==> src/rtl/multi_timer_pkg.sv <==
// -----------------------------------------------------------------------------
// multi_timer_pkg
//   Shared types for the multi-channel system timer.
//   - mode_e       : per-channel operating mode, decoded from the periodic input
//   - chan_state_t : architectural state of one channel at the default width
//   - TIMER_WIDTH  : default counter/reload width
// -----------------------------------------------------------------------------
package multi_timer_pkg;

    localparam int TIMER_WIDTH = 16;

    typedef enum logic {
        MODE_ONESHOT  = 1'b0,
        MODE_PERIODIC = 1'b1
    } mode_e;

    typedef struct packed {
        logic [TIMER_WIDTH-1:0] count;
        logic                   running;
    } chan_state_t;

endpackage

==> src/rtl/timer_channel.sv <==
// -----------------------------------------------------------------------------
// timer_channel
//   One down-counting timer channel. Priority per clock: stop > start > tick.
//   On a tick at count 0 the channel expires: a one-cycle expired pulse, the
//   sticky irq is set, and the channel either reloads (periodic) or halts.
//
// Ports
//   clk        in   system clock
//   reset_n    in   asynchronous active-low reset
//   tick       in   shared prescale enable
//   start      in   load reload value and run
//   stop       in   halt, hold count
//   periodic   in   1 = reload on expiry, 0 = stop on expiry
//   reload     in   WIDTH-bit reload value
//   irq_clear  in   clear sticky irq (a same-cycle expiry wins)
//   count      out  current count
//   running    out  channel is counting
//   expired    out  one-cycle expiry pulse
//   irq        out  sticky expiry flag
// -----------------------------------------------------------------------------
module timer_channel
    import multi_timer_pkg::*;
#(
    parameter int WIDTH = TIMER_WIDTH
) (
    input  logic             clk,
    input  logic             reset_n,
    input  logic             tick,
    input  logic             start,
    input  logic             stop,
    input  logic             periodic,
    input  logic [WIDTH-1:0] reload,
    input  logic             irq_clear,
    output logic [WIDTH-1:0] count,
    output logic             running,
    output logic             expired,
    output logic             irq
);

    typedef struct packed {
        logic [WIDTH-1:0] count;
        logic             running;
    } state_t;

    state_t state_q;
    state_t state_d;
    logic   expired_d;
    logic   irq_d;
    mode_e  mode;

    assign mode = periodic ? MODE_PERIODIC : MODE_ONESHOT;

    always_ff @(posedge clk or negedge reset_n) begin
        if (!reset_n) begin
            state_q <= '0;
            expired <= 1'b0;
            irq     <= 1'b0;
        end else begin
            state_q <= state_d;
            expired <= expired_d;
            irq     <= irq_d;
        end
    end

    always_comb begin
        state_d   = state_q;
        expired_d = 1'b0;
        irq_d     = irq & ~irq_clear;

        if (stop) begin
            state_d.running = 1'b0;
        end else if (start) begin
            state_d.count   = reload;
            state_d.running = 1'b1;
        end else if (state_q.running && tick) begin
            if (state_q.count != '0) begin
                state_d.count = state_q.count - 1'b1;
            end else begin
                // Expiry: the irq set overrides a same-cycle irq_clear.
                expired_d = 1'b1;
                irq_d     = 1'b1;
                if (mode == MODE_PERIODIC) begin
                    state_d.count = reload;
                end else begin
                    state_d.running = 1'b0;
                end
            end
        end
    end

    assign count   = state_q.count;
    assign running = state_q.running;

endmodule

==> src/rtl/multi_timer.sv <==
// -----------------------------------------------------------------------------
// multi_timer
//   CHANNELS independent programmable down-counting timers sharing one clock
//   and one prescale tick. Pure structural wrapper around timer_channel.
//
// Ports
//   clk        in   system clock
//   reset_n    in   asynchronous active-low reset
//   tick       in   shared prescale enable
//   start      in   [CHANNELS]        per-channel start
//   stop       in   [CHANNELS]        per-channel stop
//   periodic   in   [CHANNELS]        per-channel mode (1 = periodic)
//   reload     in   [CHANNELS*WIDTH]  channel c at [c*WIDTH +: WIDTH]
//   irq_clear  in   [CHANNELS]        per-channel irq clear
//   count      out  [CHANNELS*WIDTH]  channel c at [c*WIDTH +: WIDTH]
//   running    out  [CHANNELS]
//   expired    out  [CHANNELS]        one-cycle expiry pulses
//   irq        out  [CHANNELS]        sticky expiry flags
// -----------------------------------------------------------------------------
module multi_timer
    import multi_timer_pkg::*;
#(
    parameter int CHANNELS = 4,
    parameter int WIDTH    = TIMER_WIDTH
) (
    input  logic                      clk,
    input  logic                      reset_n,
    input  logic                      tick,
    input  logic [CHANNELS-1:0]       start,
    input  logic [CHANNELS-1:0]       stop,
    input  logic [CHANNELS-1:0]       periodic,
    input  logic [CHANNELS*WIDTH-1:0] reload,
    input  logic [CHANNELS-1:0]       irq_clear,
    output logic [CHANNELS*WIDTH-1:0] count,
    output logic [CHANNELS-1:0]       running,
    output logic [CHANNELS-1:0]       expired,
    output logic [CHANNELS-1:0]       irq
);

    for (genvar c = 0; c < CHANNELS; c++) begin : g_chan
        timer_channel #(
            .WIDTH (WIDTH)
        ) u_chan (
            .clk       (clk),
            .reset_n   (reset_n),
            .tick      (tick),
            .start     (start[c]),
            .stop      (stop[c]),
            .periodic  (periodic[c]),
            .reload    (reload[c*WIDTH +: WIDTH]),
            .irq_clear (irq_clear[c]),
            .count     (count[c*WIDTH +: WIDTH]),
            .running   (running[c]),
            .expired   (expired[c]),
            .irq       (irq[c])
        );
    end

endmodule

==> config.mk <==
export PLATFORM = ihp-sg13g2
export DESIGN_NAME = multi_timer
export DESIGN_NICKNAME = d
export VERILOG_FILES = /design/src/rtl/multi_timer_pkg.sv /design/src/rtl/timer_channel.sv /design/src/rtl/multi_timer.sv
export SDC_FILE = /design/constraint.sdc
export NUM_CORES = 1
export LEC_CHECK = 0
export BUFFER_PORTS_ARGS = -buffer_cell sg13g2_buf_2
export CORE_ASPECT_RATIO = 1.75
export CORE_MARGIN = 20
export CORE_UTILIZATION = 50
export DETAILED_ROUTE_END_ITERATION = 10
export GPL_TIMING_DRIVEN = 0
export PLACE_DENSITY_LB_ADDON = 0.12
export SLEW_MARGIN = 15
export SYNTH_ARGS = -nofsm -noshare
export SYNTH_HDL_FRONTEND = slang
export SYNTH_SLANG_ARGS = --single-unit
export TNS_END_PERCENT = 50
==> constraint.sdc <==
create_clock -name clk -period 1.5 [get_ports clk]
set_input_delay 0.3 -clock clk [delete_from_list [all_inputs] [get_ports clk]]
set_output_delay 0.3 -clock clk [all_outputs]
set_load 0.05 [all_outputs]
# Word level (Yosys, flattened, before mapping)

Cells that the tools add are included.

Register bits: 76
Input port bits: 83
Word-level logic and storage cells: 132

Add/subtract/negate cells: 4
Equal/unequal tests: 8
Multiplexer cells: 64
Bitwise gates (word level): 12
Reduce and logical (&&, ||, !) cells: 28

Operators with widths:

| operator                                                             | count |
|---|---|
| 17-bit two-way mux                                                   | 8 |
| 16-bit two-way mux                                                   | 8 |
| 16-bit nonzero test                                                  | 4 |
| 16-bit by 1-bit subtractor with 16-bit output, second input constant | 4 |
| 1-bit two-way mux                                                    | 48 |
| 3-bit != test, second input constant                                 | 8 |
| 3-bit AND reduction                                                  | 8 |
| 3-bit nonzero test                                                   | 8 |
| 1-bit inverter                                                       | 8 |
| 2-bit nonzero test                                                   | 4 |
| 1-bit AND                                                            | 4 |
| 1-bit logical AND                                                    | 4 |

# Depth between registers and ports, before layout

Gate-level depths: netlist (run 1).

Depth after elaboration: 6
Depth in mapped cells: 9
Gate-level depth less buffers: 6

# By module

Synthesis (run 1) repeated with hierarchy kept, for this count alone.

Cells, all modules: 625
Area, all modules: 9172.3 um^2

By module, submodules not included:

| module                                | instances | cells an instance | area each (um^2) | sequential area each (um^2) |
|---|---|---|---|---|
| timer_channel at g_chan[0].u_chan ... | 3         | 156               | 2305.8           | 930.8 |
| timer_channel at g_chan[3].u_chan     | 1         | 157               | 2254.9           | 930.8 |

# Worst setup path after synthesis (run 1)

OpenSTA, ideal clock, no wires.

Kind: register to register
Start point: register g_chan[1].u_chan.state_q (netlist bit g_chan[1].u_chan.count[0])
End point: register g_chan[1].u_chan.state_q (netlist bit g_chan[1].u_chan.count[2])
Library setup time: 0.119 ns
Data arrival time: 1.440 ns
Data required time: 1.381 ns
Path slack: -0.059 ns
Stages on the path, launching flop included: 10
Period minus slack after synthesis: 1.559 ns
Cells stage by stage: dfrbpq_1 > buf_16 > nor4_2 > and3_1 > buf_2 > nand4_1 > and2_1 > buf_4 > mux2_1 > a21o_1

Cells in the longest elaborated chain, start to end: 4
Elaborated cells between the ends (all ways): 7
Classes of those cells: add/sub (1); mux (3); reduce/logical (3)

Ends and longest elaborated chain:

| item                                                                                        | RTL line                                 | source |
|---|---|---|
| start, declared                                                                             | timer_channel.sv:45                      | `state_t state_q;` |
| start signal, assigned                                                                      | timer_channel.sv:59                      | `state_q <= state_d;` |
| 16-bit by 1-bit subtractor with 16-bit output / 16-bit nonzero test (equally long branches) | timer_channel.sv:77, timer_channel.sv:76 |  |
| 16-bit two-way mux                                                                          | timer_channel.sv:76                      | `if (state_q.count != '0) begin` |
| 17-bit two-way mux                                                                          | timer_channel.sv:75                      | `end else if (state_q.running && tick) begin` |
| 17-bit two-way mux                                                                          | timer_channel.sv:72                      | `end else if (start) begin` |

Several ways; a longest one is shown, not always the timed one. The select of a mux whose other input is x is not followed.
A chain may end at the register's enable or synchronous reset.

# Final worst setup path (run 1)

Start point: register g_chan[1].u_chan.state_q (netlist bit g_chan[1].u_chan.count[0])
End point: register g_chan[1].u_chan.state_q (netlist bit g_chan[1].u_chan.count[11])

Same word-level chain as after synthesis.

==> summary.md, run 1 <==
| Metric | Value |
|---|---|
| GRT overflow | `0` |
| Hold path start | `stop[0]` |
| Vias in the first global route | `5399` |
| Most frequent cells in the layout | `buf_2 (179), o21ai_1 (97), buf_1 (93), dfrbpq_1 (63), inv_1 (50)` |
| Share of layout cells above drive strength 1 | `29.6%` |
| Initial DRC count | `463` |
| N_taps | `0` |
| Yosys warns | `1` |
| Die width | `140 um` |
| Sequential fraction of the synthesis area | `42.5%` |
| Syn Inst Count | `609` |
| Initial antenna violation count | `0` |
| Setup ws final | `-0.0562 ns` |
| Status | `finished with violations` |
| Residual DRC | `0` |
| Via count | `5794` |
| Core area | `17000 sq um` |
| Routed vias/inst | `6.68` |
| WP data required | `1.66 ns` |
| RSZ-0062 raised after global routing | `true` |
| Cell Rows | `45` |
| Synth Register Bits | `76` |
| Failing checks | `fanout limit, setup timing` |
| GR Layer Usage Metal2 | `30.2%` |
| # H-tree levels | `4` |
| GR Util All Layers | `11.2%` |
| Clock Path Buffers | `2` |
| Fillers | `818` |
| Drt pass-1 iters | `5` |
| Worst Path Max Fanout | `8` |
| Top Ports | `159` |
| Post-DP HPWL | `19.1 mm` |
| DP Area | `10400 sq um` |
| Distinct cells, synth | `32` |
| Worst EP arrival | `1.72 ns` |
| Die H | `215 um` |
| Root Driver | `buf_8` |
| Fin area | `11900 sq um` |
| Min Tclk post-route | `1.56 ns` |
| Hold Crit Class | `in -> reg` |
| Leakage power | `408 nW` |
| Global-route wire length before repair | `37.6 mm` |
| Final Net Count | `948` |
| Synth Cell Area | `8750 sq um` |
| # diodes | `0` |
| Slew Viols, Final | `0` |
| Post-DRT Antenna Nets | `0` |
| CTS tree | `built` |
| Drt total wl | `25.3 mm` |
| Wire length per cell | `29.2 um` |
| Worst slew pin tran | `0.299 ns` |
| Area growth syn-to-layout | `35.9%` |
| Register Area | `3750 sq um` |
| WS Path Type | `reg -> reg` |
| Max-fanout violation count | `1` |
| Syn Nets | `692` |
| Crit path launch type | `flop` |
| Fin Clk Skew | `0.0102 ns` |
| Final Hold Vio Count | `0` |
| Fmax | `0.643 GHz` |
| Area of the multi-input gates | `4370 sq um` |
| # Max-Cap Violations | `0` |
| Port Buffer Count | `154` |
| Number of buffers created by CTS | `17` |
| Worst reg2reg path startpoint | `g_chan[1].u_chan.count[0]` |
| Metal3 usage | `16.3%` |
| Top Usage Layer GRT | `Metal2` |
| Final Util | `70.0%` |
| Commonest non-fill, non-tap cell in the layout | `buf_2` |
| Worst-skew pair later-pin latency | `0.30 ns` |
| PD cells | `618 nW/um^2` |
| Total clock sinks | `76` |
| Slew headroom | `88.1%` |
| GRT Metal4 Usage | `0.0314%` |
| Routability congestion estimate from global placement | `0.582` |
| Initial core utilization | `51.5%` |
| CP Capture Type | `flop` |
| Die area | `30100 sq um` |
| Final worst-path cycle share | `104%` |
| Largest net degree at the start of global routing | `17` |
| Syn_area_per_cell | `14.4 sq um` |
| Max VDD drop | `6.88 mV` |
| Final setup viols | `7` |
| Setup crit start | `g_chan[1].u_chan.count[0]` |
| Worst-path clk slew | `0.03 ns` |
## what timing repair did
item | CTS | global route
hold buffers | 0 | 0
setup endpoints to repair | 62 | 53
setup buffers | 14 | 35
pin swaps | 13 | 32
resized for setup | 26 | 51
## state kept, by name (all words and copies together) (netlist names)
name	flops
g_chan.u_chan.count	64
g_chan.u_chan.expired	4
g_chan.u_chan.irq	4
g_chan.u_chan.running	4
## logic make-up (layout without fill, tap and decap cells)
family | count (synthesis) | in the layout | share of synthesized area, %
muxes | 10 | 10 | 2.07
buffers and inverters | 102 | 360 | 8.71
AOI/OAI and AO/OA | 194 | 194 | 22.1
DFF | 76 | 76 | 42.5
and+or+nand+nor | 227 | 227 | 24.6
## path summary, 6_finish.rpt
kind | to | slack [ns] | cells after the start
worst max-delay path | g_chan[1].u_chan.count[11] | -0.06 | 11
worst min-delay path | g_chan[0].u_chan.running | 0.16 | 2
worst max register to register | g_chan[1].u_chan.count[11] | -0.06 | 11
worst min register to register | g_chan[1].u_chan.irq | 0.30 | 2
max in group asynchronous | g_chan[3].u_chan.count[15] | 0.46 | 4
min in group asynchronous | g_chan[3].u_chan.count[4] | 0.40 | 2
## cells in the mapped netlist
cell type | number | area, sq um
mux2_1 | 10 | 181
nand3_1 | 39 | 354
nor3_2 | 2 | 32.7
nand2_1 | 29 | 210
a21o_1 | 17 | 216
or4_1 | 4 | 58.1
nor3_1 | 28 | 254
and3_1 | 2 | 25.4
dfrbpq_1 | 76 | 3720
a22oi_1 | 32 | 347
nor4_1 | 12 | 131
nand4_1 | 18 | 196
or2_1 | 3 | 27.2
buf_2 | 13 | 118
a221oi_1 | 8 | 116
nor2_2 | 2 | 21.8
o21ai_1 | 97 | 880
or3_1 | 2 | 25.4
buf_16 | 1 | 45.4
a21oi_2 | 2 | 29.0
inv_1 | 46 | 250
a21oi_1 | 38 | 345
nor2b_1 | 5 | 45.4
buf_1 | 36 | 261
and4_1 | 4 | 58.1
nor4_2 | 4 | 87.1
nand2_2 | 1 | 10.9
nor2_1 | 32 | 232
and2_1 | 13 | 118
nand3b_1 | 6 | 76.2
buf_4 | 6 | 87.1
nand2b_1 | 21 | 191
## area by class of cell
type                       instances  share of cell area (%)
inverter                          46                    2.10
clock inverter                     4                   0.183
timing repair buffer             241                    18.8
clock buffer                      17                    6.30
buffer                            52                    4.41
multi-input combinational        431                    36.7
sequential                        76                    31.5
## where the power goes
group / total (W) / switching (W) / internal, W
registers: 0.00338 / 0.000262 / 0.00312
clock network: 0.00232 / 0.000714 / 0.00160
logic: 0.00166 / 0.00108 / 0.000577
## critical path: stages (launching register included)
cell and delay, ns:
dfrbpq_2 0.20, buf_16 0.08, nor4_2 0.18, buf_2 0.13, nand3_1 0.13, nor4_2 0.15
buf_1 0.13, a21oi_2 0.09, buf_8 0.10, buf_16 0.08, o21ai_1 0.04, a221oi_1 0.11
## metal layers
layer / part of all wire (%) / vias up / routed length (um)
Metal1: - / 2766 / -
Metal2: 51 / 2695 / 13000
Metal3: 41 / 329 / 10500
Metal4: 7.3 / 4 / 1860
Metal5: 0.047 / - / 12
## stage by stage
stage | setup WS [ns] | std cells | hold slack [ns] | power [W] | setup TNS (ns)
detailed placement | -0.401 | 801 | 0.293 | 0.00492 | -13.42
CTS | -0.00781 | 835 | 0.135 | 0.00727 | -0.00781
global placement | -0.117 | 763 | 0.284 | 0.00485 | -2.53
floorplan | 0.0107 | 609 | 0.272 | 0.00434 | 0
finish | -0.0562 | 867 | 0.156 | 0.00736 | -0.198
global route | -0.144 | 867 | 0.143 | 0.00760 | -1.44
Power figures use the tool's default switching activity.
==> run 2: changes to the inputs <==
CORE_UTILIZATION = 48   (was 50)
clock period = 1.3 ns   (was 1.5 ns; I/O delays follow)
==> run 2 against run 1 <==
Effect of this change: the run still ends with fanout limit, setup timing unresolved; die area grew 3.2%; clock skew down 0.0033 ns; sequential power grew 16%; register-to-register slack got worse by 0.11 ns; via count rose by 6.5%; first-iteration DRC count increased by 28%; sequential share of layout area down 2.5 points; worst setup slack got worse by 0.11 ns; flip-flop and latch count did not move.
==> summary.md, run 2 (synthesis results as in run 1) <==
| Metric | Value |
|---|---|
| Status | `finished with violations` |
| Failing checks | `fanout limit, setup timing` |
| Fin area | `13100 sq um (+9.7%)` |
| Routed vias/inst | `6.62 (-0.95%)` |
| Worst slew pin tran | `0.270 ns (-0.0292 ns)` |
| Worst-skew pair later-pin latency | `0.30 ns (about the same)` |
| Residual DRC | `0 (unchanged)` |
| Commonest non-fill, non-tap cell in the layout | `buf_2` |
| Top Ports | `159 (unchanged)` |
| Final worst-path cycle share | `113% (+9.2 points)` |
| Routability congestion estimate from global placement | `0.576 (-1.0%)` |
| Pre-CTS setup slack | `-0.579 ns (-0.178 ns)` |
| Die width | `142 um (+1.5%)` |
| Wire length on Metal2 | `14.1 mm (+8.5%)` |
| Die area | `31100 sq um (+3.2%)` |
| Max VDD drop | `18.5 mV (+170%)` |
| Total clock sinks | `76 (unchanged)` |
| # H-tree levels | `4 (unchanged)` |
| Port Buffer Count | `154 (unchanged)` |
| Max FFs per register | `64 (unchanged)` |
| Final Hold Vio Count | `0 (unchanged)` |
| Worst-path clk slew | `0.03 ns (about the same)` |
| Post-DRT Antenna Nets | `0 (unchanged)` |
| Min Tclk post-route | `1.47 ns (-0.0877 ns)` |
| Global-route wire length before repair | `38.5 mm (+2.5%)` |
| Slew headroom | `89.2% (+1.2 points)` |
| WS Path Type | `reg -> reg` |
| Setup ws final | `-0.169 ns (-0.112 ns)` |
| Metal4 Wirelength | `2.83 mm (+53%)` |
| # diodes | `0 (unchanged)` |
| Initial DRC count | `594 (+28%)` |
| DP Area | `10600 sq um (+1.5%)` |
| Wire length per cell | `30.1 um (+3.2%)` |
| RSZ-0062 raised after global routing | `true` |
| Area growth syn-to-layout | `49.1%` |
| Final Net Count | `1002 (+5.7%)` |
| Largest net degree at the start of global routing | `17 (unchanged)` |
| Via count | `6169 (+6.5%)` |
| Share of layout cells above drive strength 1 | `33.6% (+3.9 points)` |
| Most frequent cells in the layout | `buf_2 (175), buf_1 (143), o21ai_1 (97), inv_1 (50), dfrbpq_1 (44)` |
| Number of buffers created by CTS | `17 (unchanged)` |
| Root Driver | `buf_8` |
| Final cell count without fillers | `932 (+7.5%)` |
| Hold buffers post-CTS | `0 (unchanged)` |
| Core area | `17700 sq um (+4.2%)` |
| Slew Viols, Final | `0 (unchanged)` |
| Metal3 WL post-DR | `11.1 mm (+6.1%)` |
| # Max-Cap Violations | `0 (unchanged)` |
| Final Util | `73.8% (+3.7 points)` |
| Cell Rows | `46 (+2.2%)` |
| Hold Crit Class | `in -> reg` |
| Worst EP arrival | `1.63 ns (-0.09 ns)` |
| Fmax | `0.681 GHz (+6.0%)` |
| WP data required | `1.46 ns (-0.20 ns)` |
| CTS tree | `built` |
| N_taps | `0 (unchanged)` |
| Clock Path Buffers | `2 (unchanged)` |
| Crit path launch type | `flop` |
| Initial antenna violation count | `0 (unchanged)` |
| Final setup viols | `46 (+39)` |
| Inst Count DP | `802 (+0.12%)` |
| Vias in the first global route | `5574 (+3.2%)` |
| Fin Clk Skew | `0.00693 ns (-0.00328 ns)` |
| GRT overflow | `0 (unchanged)` |
| Leakage power | `406 nW (-0.43%)` |
| Hold slack final | `0.114 ns (-0.0413 ns)` |
| Post-DP HPWL | `18.9 mm (-0.87%)` |
| PD cells | `676 nW/um^2 (+9.3%)` |
| Initial core utilization | `49.5% (-2.1 points)` |
| GR Util All Layers | `11.2% (+0.062 points)` |
| Drt pass-1 iters | `5 (unchanged)` |
| CP Capture Type | `flop` |
| Max-fanout violation count | `1 (unchanged)` |
| Die H | `219 um (+1.7%)` |
| Drt total wl | `28.0 mm (+11%)` |
| Worst Path Max Fanout | `7 (-1)` |
[run 2: final timing paths]
kind,start,endpoint,slack [ns],depth (start not counted)
max in group asynchronous,reset_n,g_chan[3].u_chan.count[3],0.19,5
min in group asynchronous,reset_n,g_chan[0].u_chan.count[6],0.48,3
worst max register to register,g_chan[1].u_chan.count[3],g_chan[1].u_chan.count[7],-0.17,10
worst max-delay path,g_chan[1].u_chan.count[3],g_chan[1].u_chan.count[7],-0.17,10
worst min register to register,g_chan[0].u_chan.irq,g_chan[0].u_chan.irq,0.30,2
worst min-delay path,stop[0],g_chan[0].u_chan.running,0.11,2
[run 2: critical path, cell delays in order, from the launching register on]
cell and delay, ns:
dfrbpq_2 0.20, nor4_2 0.17, buf_1 0.13, nand3_1 0.15, nor4_2 0.17, a21oi_2 0.13, buf_8 0.11, buf_16 0.07
buf_8 0.07, o21ai_1 0.05, a22oi_1 0.09
[run 2: layout make-up]
cell class,count,area (sq um)
buffer,46,611
clock buffer,28,829
clock inverter,4,21.8
fill,794,4640
inverter,46,250
multi-input combinational,431,4510
sequential,76,3780
timing repair buffer,301,3050
[run 2: per-stage QoR]
stage                     TNS (ns)  total power, W
after global routing         -8.02         0.00914
final                        -3.55         0.00883
after global placement      -20.01         0.00568
after floorplan              -1.47         0.00509
after detailed placement    -25.47         0.00575
after CTS                    -1.76         0.00872
[run 2: timing repair]
item,4_1_cts,5_1_grt
gates resized for setup,79,62
setup endpoints to repair,66,69
setup buffers,60,52
pin swaps,38,46
[run 2: per-layer routing]
layer	part of all wire, %	vias up	global-route usage (%)
Metal2	50	2832	30.0
Metal4	10	8	0.827
Metal1	-	2880	-
Metal5	0.22	-	0
Metal3	40	449	15.7
[run 2: power by group]
| group | internal (W) | switching [W] |
|---|---|---|
| registers | 0.00363 | 0.000306 |
| logic | 0.000763 | 0.00134 |
| clock network | 0.00194 | 0.000845 |
==> run 3: changes to the inputs <==
ABC_AREA = 1   (was default)
CORE_UTILIZATION = 49   (was 48)
==> run 3 against run 2 <==
Effect of this change: the run still ends with fanout limit, setup timing unresolved; total power up 24%; worst hold slack worse by 0.021 ns; final cell count up 42%; flip-flop and latch count stayed put.
==> summary.md, run 3 <==
| Metric | Value |
|---|---|
| Port Buffer Count | `158 (+2.6%)` |
| Die area | `32700 sq um (+5.3%)` |
| Area growth syn-to-layout | `70.0%` |
| Top Metal Used | `Metal5` |
| Fin area | `16200 sq um (+24%)` |
| Crit-path max cell delay | `0.19 ns (about the same)` |
| Metal3 WL post-DR | `13.7 mm (+24%)` |
| Inst Count DP | `942 (+17%)` |
| Via count | `8011 (+30%)` |
| # diodes | `0 (unchanged)` |
| CTS tree | `built` |
| Synth Register Bits | `76 (unchanged)` |
| Predominant post-synthesis flop cell | `dfrbpq_1` |
| Largest net degree at the start of global routing | `17 (unchanged)` |
| Distinct cells, synth | `19 (-41%)` |
| GRT overflow | `0 (unchanged)` |
| Worst-skew pair later-pin latency | `0.30 ns (about the same)` |
| Core area | `19100 sq um (+7.8%)` |
| Critical-path top delay cell | `dfrbpq_2` |
| Min Tclk post-route | `2.15 ns (+0.686 ns)` |
| Hold buffers post-CTS | `0 (unchanged)` |
| Worst-path clk slew | `0.03 ns (about the same)` |
| Worst EP arrival | `2.33 ns (+0.70 ns)` |
| Setup TNS | `-48.42 ns (-44.87 ns)` |
| Final cell count without fillers | `1325 (+42%)` |
| Fin Clk Skew | `0.00619 ns (-0.000742 ns)` |
| Area of the multi-input gates | `5580 sq um (+24%)` |
| Vias in the first global route | `7464 (+34%)` |
| Share of layout cells above drive strength 1 | `38.0% (+4.5 points)` |
| Wire length on Metal2 | `17.5 mm (+24%)` |
| GR Util All Layers | `14.5% (+3.3 points)` |
| Root Driver | `buf_8` |
| Yosys top cell area share | `39.0% (-3.6 points)` |
| Die H | `225 um (+2.8%)` |
| Initial DRC count | `724 (+22%)` |
| Number of buffers created by CTS | `17 (unchanged)` |
| Routed vias/inst | `6.05 (-8.7%)` |
| Setup ws final | `-0.854 ns (-0.686 ns)` |
| PD cells | `676 nW/um^2 (about the same)` |
| Yosys warns | `1 (unchanged)` |
| Syn Inst Count | `742 (+22%)` |
| Worst slew pin tran | `0.285 ns (+0.0155 ns)` |
| CP cell instances | `nor2_2 -> nand3_1 -> nor3_2 -> buf_1 -> nand3_1 -> buf_1 -> nor3_2 -> nand3_1 -> nor3_2 -> nand3_1 -> buf_2 -> nand2_2 -> buf_8 -> buf_16 -> nand2_2 -> nand2_2 -> nand2_2 -> nand2_2` |
| Cell Rows | `48 (+4.3%)` |
| Commonest non-fill, non-tap cell in the layout | `buf_1` |
| Syn_area_per_cell | `12.9 sq um (-10%)` |
| Max FFs per register | `64 (unchanged)` |
| Clock Path Buffers | `2 (unchanged)` |
| Post-DRT Antenna Nets | `0 (unchanged)` |
| Final Net Count | `1395 (+39%)` |
| Failing checks | `fanout limit, setup timing` |
| Hold slack final | `0.0935 ns (-0.0209 ns)` |
| Most frequent cells in the layout | `buf_1 (367), buf_2 (187), nand2_2 (185), nand3_1 (148), nand2_1 (100)` |
| Final Hold Vio Count | `0 (unchanged)` |
| Fmax | `0.464 GHz (-32%)` |
| CP dominant cell by count | `nand2_2` |
| Syn Nets | `825 (+19%)` |
| Residual DRC | `0 (unchanged)` |
| Global-route wire length before repair | `53.1 mm (+38%)` |
| Sequential fraction of the synthesis area | `39.0% (-3.6 points)` |
| Metal4 Wirelength | `5.61 mm (+98%)` |
| Slew Viols, Final | `0 (unchanged)` |
| Routability congestion estimate from global placement | `0.569 (-1.1%)` |
| Register Area | `3760 sq um (-0.58%)` |
| Post-DP HPWL | `19.0 mm (+0.17%)` |
| Final Util | `85.1% (+11 points)` |
| DP Area | `11300 sq um (+7.0%)` |
| Initial core utilization | `50.1% (+0.60 points)` |
| Final worst-path cycle share | `166% (+53 points)` |
| Top Ports | `159 (unchanged)` |
| Max-fanout violation count | `1 (unchanged)` |
| Wire length per cell | `27.8 um (-7.7%)` |
| Status | `finished with violations` |
| Die width | `146 um (+2.4%)` |
| Initial antenna violation count | `0 (unchanged)` |
| Count leader, synth | `nand2_1` |
| Worst Path Max Fanout | `8 (+1)` |
| Synth area leader | `dfrbpq_1` |
| R2R Setup Slk | `-0.85 ns (-0.69 ns)` |
| Slew headroom | `88.6% (-0.62 points)` |
| Hold Crit Class | `in -> reg` |
| Max VDD drop | `11.1 mV (-40%)` |
| CP Capture Type | `flop` |
| Fillers | `590 (-26%)` |
| Drt pass-1 iters | `5 (unchanged)` |
| # H-tree levels | `4 (unchanged)` |
| # Max-Cap Violations | `0 (unchanged)` |
| Drt total wl | `36.8 mm (+31%)` |
| Synth Cell Area | `9550 sq um (+9.1%)` |
| Final setup viols | `76 (+65%)` |
| N_taps | `0 (unchanged)` |
| Leakage power | `365 nW (-10%)` |
| Crit path launch type | `flop` |
| Total clock sinks | `76 (unchanged)` |
| Commonest cells post-synth | `nand2_1 (213), nand3_1 (148), dfrbpq_1 (76), nand2_2 (72), inv_1 (70)` |
| RSZ-0062 raised after global routing | `true` |
| Synth area leaders | `dfrbpq_1 (39%), nand2_1 (16%), nand3_1 (14%)` |
| WP data required | `1.48 ns (+0.02 ns)` |
| WS Path Type | `reg -> reg` |
==> run 3: cell count changes in the layout (fill, tap and decap cells not counted), moves of 36 or more <==
cell / previous run / this run
buf_1: 143 / 367
nand2_1: 29 / 100
nand2_2: 1 / 185
nand3_1: 39 / 148
o21ai_1: 97 / 8
xnor2_1: 0 / 36
==> run 3: kinds of logic after synthesis <==
family	after synthesis	share of synthesized area [%]
xor gates and xnor gates	36	5.47
AOI/OAI and AO/OA	16	1.52
buffers and inverters	114	8.19
DFF	76	39.0
and+or+nand+nor	500	45.8
==> run 3: report_power, final <==
part | switching [W] | internal, W
sequential | 0.000360 | 0.00378
combinational | 0.00238 | 0.00162
clock | 0.000899 | 0.00195
==> run 3: metal layers <==
| metal | GRT usage, % | up-vias |
|---|---|---|
| Metal5 | 0 | - |
| Metal4 | 3.98 | 12 |
| Metal3 | 18.3 | 705 |
| Metal2 | 38.8 | 3709 |
| Metal1 | - | 3585 |
==> run 3: worst max-delay path, delay by kind of cell, from the launching register on <==
| kind | cells | cell delay (ns) |
|---|---|---|
| buffers and inverters | 5 | 0.50 |
| DFF | 1 | 0.19 |
| and+or+nand+nor | 13 | 1.35 |
==> run 3: stage by stage <==
step | total power (W) | worst slack [ns]
after floorplan | 0.00593 | -0.553
after global placement | 0.00664 | -0.827
after detailed placement | 0.00673 | -1.07
after CTS | 0.0104 | -0.533
after global routing | 0.0114 | -0.921
final | 0.0110 | -0.854
==> run 3: what timing repair did <==
action,4_1_cts,5_1_grt
pin swaps,118,89
setup buffers,399,55
cloned,0,0
resized for setup,142,132
endpoints found under the setup margin,76,76
==> run 3: path summary, 6_finish.rpt <==
kind,from,endpoint,cells after the start
min in group asynchronous,reset_n,g_chan[0].u_chan.irq,3
setup / recovery,g_chan[0].u_chan.count[0],g_chan[0].u_chan.count[13],18
max in group asynchronous,reset_n,g_chan[1].u_chan.count[7],5
hold reg to reg,g_chan[2].u_chan.irq,g_chan[2].u_chan.irq,2
hold / removal,irq_clear[2],g_chan[2].u_chan.irq,2
setup reg to reg,g_chan[0].u_chan.count[0],g_chan[0].u_chan.count[13],18
==> run 3: area by class of cell <==
cell class	count	area share, %
Multi-Input combinational cell	552	34.4
Sequential cell	76	23.2
Timing Repair Buffer	551	31.4
Buffer	44	3.34
Clock buffer	28	5.11
Inverter	70	2.44
Clock inverter	4	0.134
